--- src/rtl/clk_phase_scheduler.sv ---
`default_nettype none
// ============================================================================
// Module      : clk_phase_scheduler
// Description : Programmable processor-period sequencer on the base clock,
//               issuing fetch/data/commit enables with run/halt/step and stall.
// Revision    : 1.0 - initial release
// ============================================================================
module clk_phase_scheduler #(
    parameter int DIV_W       = 4,
    parameter int DEFAULT_DIV = 4,
    parameter int CNT_W       = 16
) (
    input  logic             clock,
    input  logic             reset,
    input  logic             run,
    input  logic             step_req,
    input  logic [DIV_W-1:0] div_sel,
    input  logic             div_load,
    input  logic             stall_req,
    output logic             imem_en,
    output logic             dmem_en,
    output logic             proc_en,
    output logic             regfile_en,
    output logic [DIV_W-1:0] phase,
    output logic             busy,
    output logic             step_done,
    output logic [CNT_W-1:0] period_cnt
);

    localparam logic [1:0]       c_IDLE    = 2'd0;
    localparam logic [1:0]       c_RUN     = 2'd1;
    localparam logic [1:0]       c_STEP    = 2'd2;
    localparam logic [DIV_W-1:0] c_ONE     = DIV_W'(1);
    localparam logic [DIV_W-1:0] c_TWO     = DIV_W'(2);
    localparam logic [DIV_W-1:0] c_DEF_DIV = DIV_W'(DEFAULT_DIV);
    localparam logic [CNT_W-1:0] c_CNT_ONE = CNT_W'(1);

    logic [1:0]       r_state,    w_state_nxt;
    logic [DIV_W-1:0] r_phase,    w_phase_nxt;
    logic [DIV_W-1:0] r_div,      w_div_nxt;
    logic [DIV_W-1:0] r_pend,     w_pend_nxt;
    logic             r_pend_vld, w_pend_vld_nxt;
    logic [CNT_W-1:0] r_cnt,      w_cnt_nxt;

    logic w_active;
    logic w_last;
    logic w_commit;
    logic w_apply;

    assign w_active = (r_state != c_IDLE);
    assign w_last   = w_active && (r_phase == r_div - c_ONE);
    // The only path from an input to an output: stall gates the commit strobe.
    assign w_commit = w_last && !stall_req;
    assign w_apply  = r_pend_vld && (w_commit || (r_state == c_IDLE));

    assign imem_en    = w_active && (r_phase == '0);
    assign dmem_en    = w_active && (r_phase == r_div - c_TWO);
    assign proc_en    = w_commit;
    assign regfile_en = w_commit;
    assign phase      = r_phase;
    assign busy       = w_active;
    assign step_done  = w_commit && (r_state == c_STEP);
    assign period_cnt = r_cnt;

    always_ff @(posedge clock) begin
        if (reset) begin
            r_state    <= c_IDLE;
            r_phase    <= '0;
            r_div      <= c_DEF_DIV;
            r_pend     <= c_DEF_DIV;
            r_pend_vld <= 1'b0;
            r_cnt      <= '0;
        end else begin
            r_state    <= w_state_nxt;
            r_phase    <= w_phase_nxt;
            r_div      <= w_div_nxt;
            r_pend     <= w_pend_nxt;
            r_pend_vld <= w_pend_vld_nxt;
            r_cnt      <= w_cnt_nxt;
        end
    end

    always_comb begin
        w_state_nxt    = r_state;
        w_phase_nxt    = r_phase;
        w_div_nxt      = r_div;
        w_pend_nxt     = r_pend;
        w_pend_vld_nxt = r_pend_vld;
        w_cnt_nxt      = r_cnt;

        if (w_apply) begin
            w_div_nxt      = r_pend;
            w_pend_vld_nxt = 1'b0;
        end
        // A load in the same cycle as an apply stays pending for the next boundary.
        if (div_load) begin
            w_pend_nxt     = (div_sel < c_TWO) ? c_TWO : div_sel;
            w_pend_vld_nxt = 1'b1;
        end

        case (r_state)
            c_IDLE: begin
                w_phase_nxt = '0;
                if (run) begin
                    w_state_nxt = c_RUN;
                end else if (step_req) begin
                    w_state_nxt = c_STEP;
                end
            end
            c_RUN, c_STEP: begin
                if (w_commit) begin
                    w_cnt_nxt   = r_cnt + c_CNT_ONE;
                    w_phase_nxt = '0;
                    if ((r_state == c_STEP) || !run) begin
                        w_state_nxt = c_IDLE;
                    end
                end else if (!w_last) begin
                    w_phase_nxt = r_phase + c_ONE;
                end
            end
            default: begin
                w_state_nxt = c_IDLE;
                w_phase_nxt = '0;
            end
        endcase
    end

endmodule
`default_nettype wire
--- config.mk ---
export PLATFORM = ihp-sg13g2
export DESIGN_NAME = clk_phase_scheduler
export DESIGN_NICKNAME = d
export VERILOG_FILES = /design/src/rtl/clk_phase_scheduler.sv
export SDC_FILE = /design/constraint.sdc
export NUM_CORES = 1
export LEC_CHECK = 0
export BUFFER_PORTS_ARGS = -buffer_cell sg13g2_buf_2
export CAP_MARGIN = 0
export CORE_UTILIZATION = 51
export DETAILED_ROUTE_END_ITERATION = 10
export PLACE_DENSITY = 0.76
export SKIP_CTS_REPAIR_TIMING = 1
export SLEW_MARGIN = 20
export SYNTH_ARGS = -nofsm -noshare
export SYNTH_HDL_FRONTEND = slang
export SYNTH_SLANG_ARGS = --single-unit
--- constraint.sdc ---
create_clock -name clock -period 1.4 [get_ports clock]
set_input_delay 0.35 -clock clock [delete_from_list [all_inputs] [get_ports clock]]
set_output_delay 0.35 -clock clock [all_outputs]
set_load 0.01 [all_outputs]
==> flow_summary.toml, run 1 <==
[die]
boundaryPins = 36
num_rows = 21
die-area_um2 = 14100
initial_core_util = 0.542
taps = 0
die_height_um = 119
coreArea_um2 = 6590
die_width_um = 119

[cts]
cts_made_buffers = 9
cts-root-buf = "buf_4"
clk_pin_slew_worst_paths_ns = 0.04
cts_max_level = 3
cts_tree = "built"
clockBufferDepth = 2
cts_sinks = 31
clock_latency_ns = 0.22

[timing]
drv_slew = 0
clock_skew_ns = 0.00700
fmax_mhz = 632
fin_crit_ns = 1.58
hold_ws_ns = 0.295
finalHoldViolations = 0
relSlewSlack = 0.926
grt_setup_unrepaired = "true"
fin_ws_ns = -0.182
period_share = 1.13
tightest_slew_ns = 0.186
drv_fanout = 0
setup_viol = 6

[route]
firstDrtPassIters = 4
route.detailed.vias_per_inst = 5.34
drc = 0
drtAntennaViolNets = 0
wl_per_cell_um = 19.7
drt-initial-drc-count = 77
vias = 1816
wl_mm = 6.71

[run_status]
violations = "setup timing"
status = "finished, violations left"

[finish]
layout_commonest_cell = "buf_2"
layout_common_cells = "buf_2, buf_1, tiehi, dfrbpq_1, nor2b_1"
syn_to_final_growth_pct = 31.3
fin_util = 0.712
final_area_um2 = 4690
diodes = 0
fin_nets = 345
final_layout_size_suffix_gt1_frac = 0.232

[worst_setup_path]
crit_path_end_kind = "output port"
rr_endpoint = "period_cnt[15]"
path_max_fanout = 4
path_class = "register to output port"
cp-start-kind = "register"
ff2ff_setup_slack_ns = -0.07
regToRegStartpoint = "r_div[3]"
worstPathRequired_ns = 1.05
rr_worst_depth = 8
cp_data_arrival_time_ns = 1.23

[placement]
gp_congestion = 0.488
placed_area_um2 = 4240
dp_slack_ns = -0.0320
io_buffers = 35
hpwl_mm = 4.85

[pwr]
irDropWorstVdd_mv = 3.30
power_leakage_uw = 0.143
p_per_area_nw_per_um2 = 415
total_power_uw = 1950

[grt]
grt-ovfl-total = 0
top_usage_layer = "Metal2"
grt_use_total = 0.0625
grt_max_degree = 9
use_metal3 = 0.102
grt_use_metal4 = 0
grt_use_metal2 = 0.154
grt_pass1_wl_mm = 9.89
antenna_found_initial = 0
first_global_vias = 1705

[synth]
ys_seq_area_frac = 0.425
synth_top_flop_cell = "dfrbpq_1"
yosysUniqueCellTypes = 28
synthesis.instances = 230
synth_area_um2 = 3570
yosys_warnings = 1
syn_area_per_cell_um2 = 15.5
ys_ff_latch = 31

[worst_hold_path]
min_from = "r_pend[0]"
min_path_type = "register to register"
whs_path_depth = 2
min_to = "r_pend[0]"

[job]
max_cap_violations = 0
-- worst max-delay path, cell delays in order, from the launching register on --
cell	delay [ns]
dfrbpq_2	0.19
xnor2_1	0.11
mux2_1	0.20
mux2_2	0.18
buf_8	0.09
nor3_2	0.11
buf_2	0.12
-- cells in the mapped netlist, types with 2 or more instances --
cell type	count	area share
nor4_2	2	0.012
buf_1	9	0.018
nor3_1	13	0.033
buf_4	3	0.012
a21oi_1	11	0.028
xnor2_1	3	0.012
inv_1	8	0.012
and4_1	2	0.0081
mux2_1	26	0.13
nor2b_1	26	0.066
nor4_1	10	0.030
nand2b_1	5	0.013
and2_1	4	0.010
dfrbpq_1	31	0.42
nand3_1	11	0.028
or2_1	7	0.018
nand2_1	15	0.030
nand4_1	3	0.0091
nor2_1	22	0.045
o21ai_1	10	0.025
nand3b_1	2	0.0071
-- report_power, final --
group	internal, µW	switching, µW
Clock	285	232
Sequential	1210	12.3
Combinational	94.9	112
Total	1590	356
-- per-layer routing --
layer / share of wire / wire length (µm)
Metal2: 0.55 / 3680
Metal3: 0.43 / 2870
Metal4: 0.023 / 157
Metal5: 0 / 0
-- cells by family (layout without fill, tap and decap cells) --
logic type,after synthesis,count (layout),share of synthesized area
AOI/OAI and AO/OA,21,21,0.0533
xor gates and xnor gates,3,3,0.0122
buffers and inverters,22,102,0.0518
DFF,31,31,0.425
muxes,26,26,0.132
other,1,31,0.00203
and+or+nand+nor,126,126,0.324
-- state kept, by name, indices dropped and copies added (netlist names) --
register	flops
period_cnt	16
r_state	2
r_div	4
phase	4
r_pend_vld	1
r_pend	4
-- per-stage QoR --
step / setup TNS [ns] / std cells
6_report: -0.587 / 340
4_1_cts: -0.813 / 332
3_3_place_gp: 0 / 316
5_1_grt: -2.06 / 340
3_5_place_dp: -0.0320 / 316
2_1_floorplan: -0.0295 / 260
-- how the worst max path moves through the flow --
stage	startpoint	end	slack, ns	cells after the start
global route	r_div[3]	proc_en	-0.28	6
floorplan	phase[3]	regfile_en	-0.02	7
global placement	phase[3]	period_cnt[11]	0.02	6
detailed placement	phase[3]	period_cnt[11]	-0.03	7
finish	r_div[3]	proc_en	-0.18	6
CTS	r_div[3]	proc_en	-0.25	7
-- final cells by class --
class | instances | area [µm²]
flip-flops and latches | 31 | 1520
fillers | 318 | 1900
clock inverters | 1 | 5.44
multi-input cells | 176 | 2020
inverters | 8 | 43.5
repair buffers | 78 | 704
tie cells | 31 | 225
clock buffers | 15 | 174
Power figures use the tool's default switching activity.
==> inputs of run 2 (changes only) <==
--- a/config.mk
+++ b/config.mk
@@ -10,6 +10,7 @@
 export CORE_UTILIZATION = 51
 export DETAILED_ROUTE_END_ITERATION = 10
 export PLACE_DENSITY = 0.76
+export REMOVE_ABC_BUFFERS = 1
 export SKIP_CTS_REPAIR_TIMING = 1
 export SLEW_MARGIN = 20
 export SYNTH_ARGS = -nofsm -noshare
==> constraint.sdc (replaced) <==
create_clock -name clock -period 1.4 [get_ports clock]
set_input_delay 0.35 -clock clock [delete_from_list [all_inputs] [get_ports clock]]
set_output_delay 0.35 -clock clock [all_outputs]
set_load 0.005 [all_outputs]
==> run 2 against run 1 <==
Against the previous run: the run still ends with setup timing unresolved; maximum frequency up 5.8%; clock power down 14%; global-route usage up 0.26 points; highest routed layer unchanged; cell count down 3.2%; sequential power about the same; largest cell class unchanged; via count down 1.9%; combinational power down 7%; non-clock buffer count down 5.
==> flow_summary.toml, run 2 (same netlist as run 1, synthesis figures left out) <==
[run_status]
status = "finished, violations left"
violations = "setup timing"

[placement]
hpwl_mm = 5.08
dp_slack_ns = -0.0326
gp_congestion = 0.507
io_buffers = 35
placed_area_um2 = 4200

[worst_setup_path]
rr_endpoint = "period_cnt[7]"
regToRegStartpoint = "phase[3]"
cp-start-kind = "register"
path_delay_family = "multiplexers"
crit_path_end_kind = "output port"
worstPathRequired_ns = 1.05
cp_data_arrival_time_ns = 1.15
critical_path.cell_chain = "xnor2_1 -> mux2_1 -> mux2_2 -> nor4_2 -> buf_2"
slowest_delay_ns = 0.20
path_class = "register to output port"
crit_buf_inv = 1
path_max_fanout = 6
ff2ff_setup_slack_ns = 0
rr_worst_depth = 8
crit_slowest_cell = "mux2_1"

[grt]
grt_use_total = 0.0651
first_global_vias = 1685
top_usage_layer = "Metal2"
grt-ovfl-total = 0
grt_max_degree = 9
antenna_found_initial = 0
grt_pass1_wl_mm = 10.1
grt_use_metal4 = 0
use_metal3 = 0.0997
grt_use_metal2 = 0.169

[worst_hold_path]
min_to = "r_pend[0]"
min_path_type = "register to register"
whs_path_depth = 2
min_from = "r_pend[0]"

[die]
num_rows = 21
taps = 0
coreArea_um2 = 6590
initial_core_util = 0.542
die-area_um2 = 14100
boundaryPins = 36
die_height_um = 119
die_width_um = 119

[finish]
layout_commonest_cell = "buf_2"
fin_nets = 340
largest_reg_flops = 16
syn_to_final_growth_pct = 28.6
fin_util = 0.697
final_area_um2 = 4600
diodes = 0
final_layout_size_suffix_gt1_frac = 0.240
layout_common_cells = "buf_2, tiehi, buf_1, dfrbpq_1, nor2b_1"
final.fill_count = 342

[timing]
drv_fanout = 0
period_share = 1.07
fmax_mhz = 669
tightest_slew_ns = 0.169
relSlewSlack = 0.933
fin_crit_ns = 1.50
clock_skew_ns = 0.00337
finalHoldViolations = 0
drv_slew = 0
fin_ws_ns = -0.0951
setup_viol = 3
grt_setup_unrepaired = "true"

[job]
max_cap_violations = 0

[cts]
clockBufferDepth = 2
clock_latency_ns = 0.23
cts-root-buf = "buf_4"
cts_max_level = 3
clk_pin_slew_worst_paths_ns = 0.04
cts_made_buffers = 9
cts_tree = "built"
cts_sinks = 31

[route]
wl_metal3_mm = 2.77
wl_per_cell_um = 20.6
metal2_length_mm = 3.89
drt-initial-drc-count = 117
firstDrtPassIters = 4
vias = 1782
drc = 0
route.metal4.wl_um = 116
route.detailed.vias_per_inst = 5.42
drtAntennaViolNets = 0
wl_mm = 6.78

[pwr]
pwr-share-seq = 0.658
p_sw_frac = 0.176
p_per_area_nw_per_um2 = 406
p_int_uw = 1540
combPwrFrac = 0.103
switchingPower_uw = 327
power_leakage_uw = 0.145
irDropWorstVdd_mv = 2.62
total_power_uw = 1860
clkPwrFrac = 0.239
[run 2: layout make-up]
| class | instances | area [µm²] | area share |
|---|---|---|---|
| Inverter | 8 | 43.5 | 0.00947 |
| Multi-Input combinational cell | 176 | 2020 | 0.439 |
| Timing Repair Buffer | 73 | 650 | 0.141 |
| Clock buffer | 9 | 131 | 0.0284 |
| Clock inverter | 1 | 5.44 | 0.00118 |
| Tie cell | 31 | 225 | 0.0490 |
| Sequential cell | 31 | 1520 | 0.332 |
[run 2: how the worst max path moves through the flow]
| stage | startpoint | endpoint | slack [ns] | cells after the start |
|---|---|---|---|---|
| 2_1_floorplan | phase[3] | r_div[2] | -0.13 | 5 |
| 3_3_place_gp | r_div[3] | step_done | 0.05 | 5 |
| 3_5_place_dp | r_div[3] | period_cnt[7] | -0.03 | 8 |
| 4_1_cts | r_div[3] | proc_en | -0.23 | 6 |
| 5_1_grt | phase[3] | step_done | -0.20 | 6 |
| 6_report | phase[3] | step_done | -0.1 | 5 |
[run 2: worst min-delay path, cell delays in order, from the launching register on]
cell and delay (ns):
dfrbpq_1 0.18, nand2_1 0.04, a21oi_1 0.05
[run 2: metal layers]
metal / share of wire / vias to the layer above
Metal1: - / 984
Metal3: 0.41 / 25
Metal4: 0.017 / 0
Metal5: 0 / -
Metal2: 0.57 / 773
[run 2: through the flow]
step	instances	setup TNS, ns	hold WS [ns]
floorplan	246	-1.07	0.264
global placement	310	0	0.282
detailed placement	310	-0.0538	0.292
CTS	320	-0.757	0.295
global route	329	-1.08	0.299
finish	329	-0.263	0.296
[run 2: power groups by stage]
stage / clock [µW] / combinational [µW] / sequential, µW
finish: 445 / 193 / 1230
global placement: 0 / 164 / 1240
detailed placement: 0 / 168 / 1240
CTS: 457 / 168 / 1220
floorplan: 0 / 92.9 / 1240
global route: 498 / 212 / 1230
==> inputs of run 3 (changes only) <==
--- a/config.mk
+++ b/config.mk
@@ -9,6 +9,7 @@
 export CAP_MARGIN = 0
 export CORE_UTILIZATION = 51
 export DETAILED_ROUTE_END_ITERATION = 10
+export GPL_TIMING_DRIVEN = 0
 export PLACE_DENSITY = 0.76
 export REMOVE_ABC_BUFFERS = 1
 export SKIP_CTS_REPAIR_TIMING = 1
==> run 3 against run 2 <==
Against the previous run: critical path type is now register to register; flip-flop and latch count is the same; the flow still finishes with violations (setup timing); critical endpoint is now phase[2]; count of clock-buffer cells in the layout is the same; die area is the same; highest routed layer unchanged; sequential power is essentially flat; critical path depth grew 10; maximum frequency shrank 9.6%; clock power grew 1%; worst setup slack lost 0.16 ns; clock skew grew 0.0016 ns; sequential share of layout area shrank 0.86 points; first-iteration DRC count grew 16%.
==> flow_summary.toml, run 3 (same netlist as run 1, synthesis figures left out) <==
[grt]
grt-ovfl-total = 0
first_global_vias = 1781
antenna_found_initial = 0
grt_use_total = 0.0671
grt_pass1_wl_mm = 10.5
grt_max_degree = 9

[worst_setup_path]
cp_data_arrival_time_ns = 1.76
crit_path_end_kind = "register"
setup.worst_path.end = "phase[2]"
ff2ff_setup_slack_ns = -0.25
path_class = "register to register"
critical_path.cell_chain = "xnor2_1 -> mux2_1 -> buf_1 -> buf_1 -> buf_1 -> buf_1 -> buf_1 -> buf_1 -> buf_1 -> buf_1 -> buf_1 -> buf_2 -> nor3_2 -> or3_1 -> a21oi_1"
cpMostUsedCell = "buf_1"
crit_start = "phase[3]"
regToRegStartpoint = "phase[3]"
path_max_fanout = 6
crit_slowest_cell = "dfrbpq_2"
rr_endpoint = "phase[2]"
slowest_delay_ns = 0.22
cp-start-kind = "register"
worstPathRequired_ns = 1.50
rr_worst_depth = 15

[timing]
period_share = 1.18
relSlewSlack = 0.897
tightest_slew_ns = 0.257
hold_ws_ns = 0.300
clock_skew_ns = 0.00495
drv_slew = 0
setup_tns_ns = -1.24
fin_ws_ns = -0.253
setup_viol = 19
fin_crit_ns = 1.65
grt_setup_unrepaired = "true"
finalHoldViolations = 0
drv_fanout = 0
fmax_mhz = 605

[route]
wl_mm = 7.19
drc = 0
wl_per_cell_um = 21.2
vias = 1857
drtAntennaViolNets = 0
firstDrtPassIters = 4
drt-initial-drc-count = 136
route.detailed.vias_per_inst = 5.46

[finish]
layout_commonest_cell = "buf_2"
largest_reg_flops = 16
final_layout_size_suffix_gt1_frac = 0.256
syn_to_final_growth_pct = 32.5
layout_common_cells = "buf_2, buf_1, tiehi"
fin_nets = 351
diodes = 0

[placement]
io_buffers = 35
hpwl_mm = 4.85
gp_congestion = 0.508

[pwr]
pwr-share-seq = 0.646
combPwrFrac = 0.117
switchingPower_uw = 344
irDropWorstVdd_mv = 2.35
p_per_area_nw_per_um2 = 401
power_leakage_uw = 0.139
p_int_uw = 1560
clkPwrFrac = 0.237
p_sw_frac = 0.181

[die]
coreArea_um2 = 6590
die_height_um = 119
num_rows = 21
die-area_um2 = 14100
die_width_um = 119
boundaryPins = 36
initial_core_util = 0.542
taps = 0

[cts]
cts-root-buf = "buf_4"
clock_latency_ns = 0.22
cts_made_buffers = 9
clk_pin_slew_worst_paths_ns = 0.04
clockBufferDepth = 2
cts_max_level = 3
cts_tree = "built"
cts_sinks = 31

[worst_hold_path]
whs_path_depth = 2
min_path_type = "register to register"

[run_status]
violations = "setup timing"
status = "finished, violations left"

[job]
max_cap_violations = 0
[run 3: cell count changes in the layout (fill, tap and decap cells not counted), moves of 2 or more]
cell,before,now
dfrbpq_2,3,6
dfrbpq_1,28,25
nor4_1,3,1
buf_4,11,14
nor4_2,9,11
buf_1,29,37
[run 3: cell type report]
| type | count | area (µm²) |
|---|---|---|
| tie | 31 | 225 |
| fill | 327 | 1860 |
| sequential | 31 | 1530 |
| clock buffer | 9 | 131 |
| multi-input combinational | 176 | 2040 |
| timing repair buffer | 84 | 766 |
| inverter | 8 | 43.5 |
| clock inverter | 1 | 5.44 |
[run 3: metal layers]
metal,GRT usage,share of wire,wire (µm)
Metal2,0.176,0.55,3990
Metal5,0,0,0
Metal4,0,0.034,245
Metal3,0.102,0.41,2960
[run 3: how the worst min path moves through the flow]
| stage | start | endpoint | slack (ns) |
|---|---|---|---|
| finish | r_pend[1] | r_pend[1] | 0.30 |
| global route | run | r_state[0] | 0.29 |
| CTS | run | r_state[0] | 0.30 |
| detailed placement | r_pend[1] | r_pend[1] | 0.29 |
| global placement | r_pend[0] | r_pend[0] | 0.28 |
| floorplan | r_pend[0] | r_pend[0] | 0.26 |
[run 3: power groups by stage]
stage | sequential, µW | combinational (µW) | clock (µW)
after global placement | 1240 | 139 | 0
after detailed placement | 1240 | 163 | 0
final | 1230 | 222 | 451
after CTS | 1220 | 164 | 466
after global routing | 1230 | 246 | 506
after floorplan | 1240 | 92.9 | 0
[run 3: metrics by stage]
stage	utilization	cell area, µm²	cells	worst slack [ns]	total power [µW]
floorplan	-	3650	246	-0.135	1330
global placement	0.602	3970	281	-0.401	1380
detailed placement	0.624	4110	301	-0.288	1400
CTS	0.645	4250	311	-0.554	1850
global route	0.718	4740	340	-0.355	1980
finish	0.718	4740	340	-0.253	1900
[run 3: worst max-delay path, delay by kind of cell (launching register included)]
family                 cells  cell delay (ns)
buffers and inverters     10             0.69
flip-flops                 1             0.22
AND/OR/NAND/NOR            2             0.21
multiplexers               1             0.21
XOR/XNOR                   1             0.16
AO/OA/AOI/OAI              1             0.05
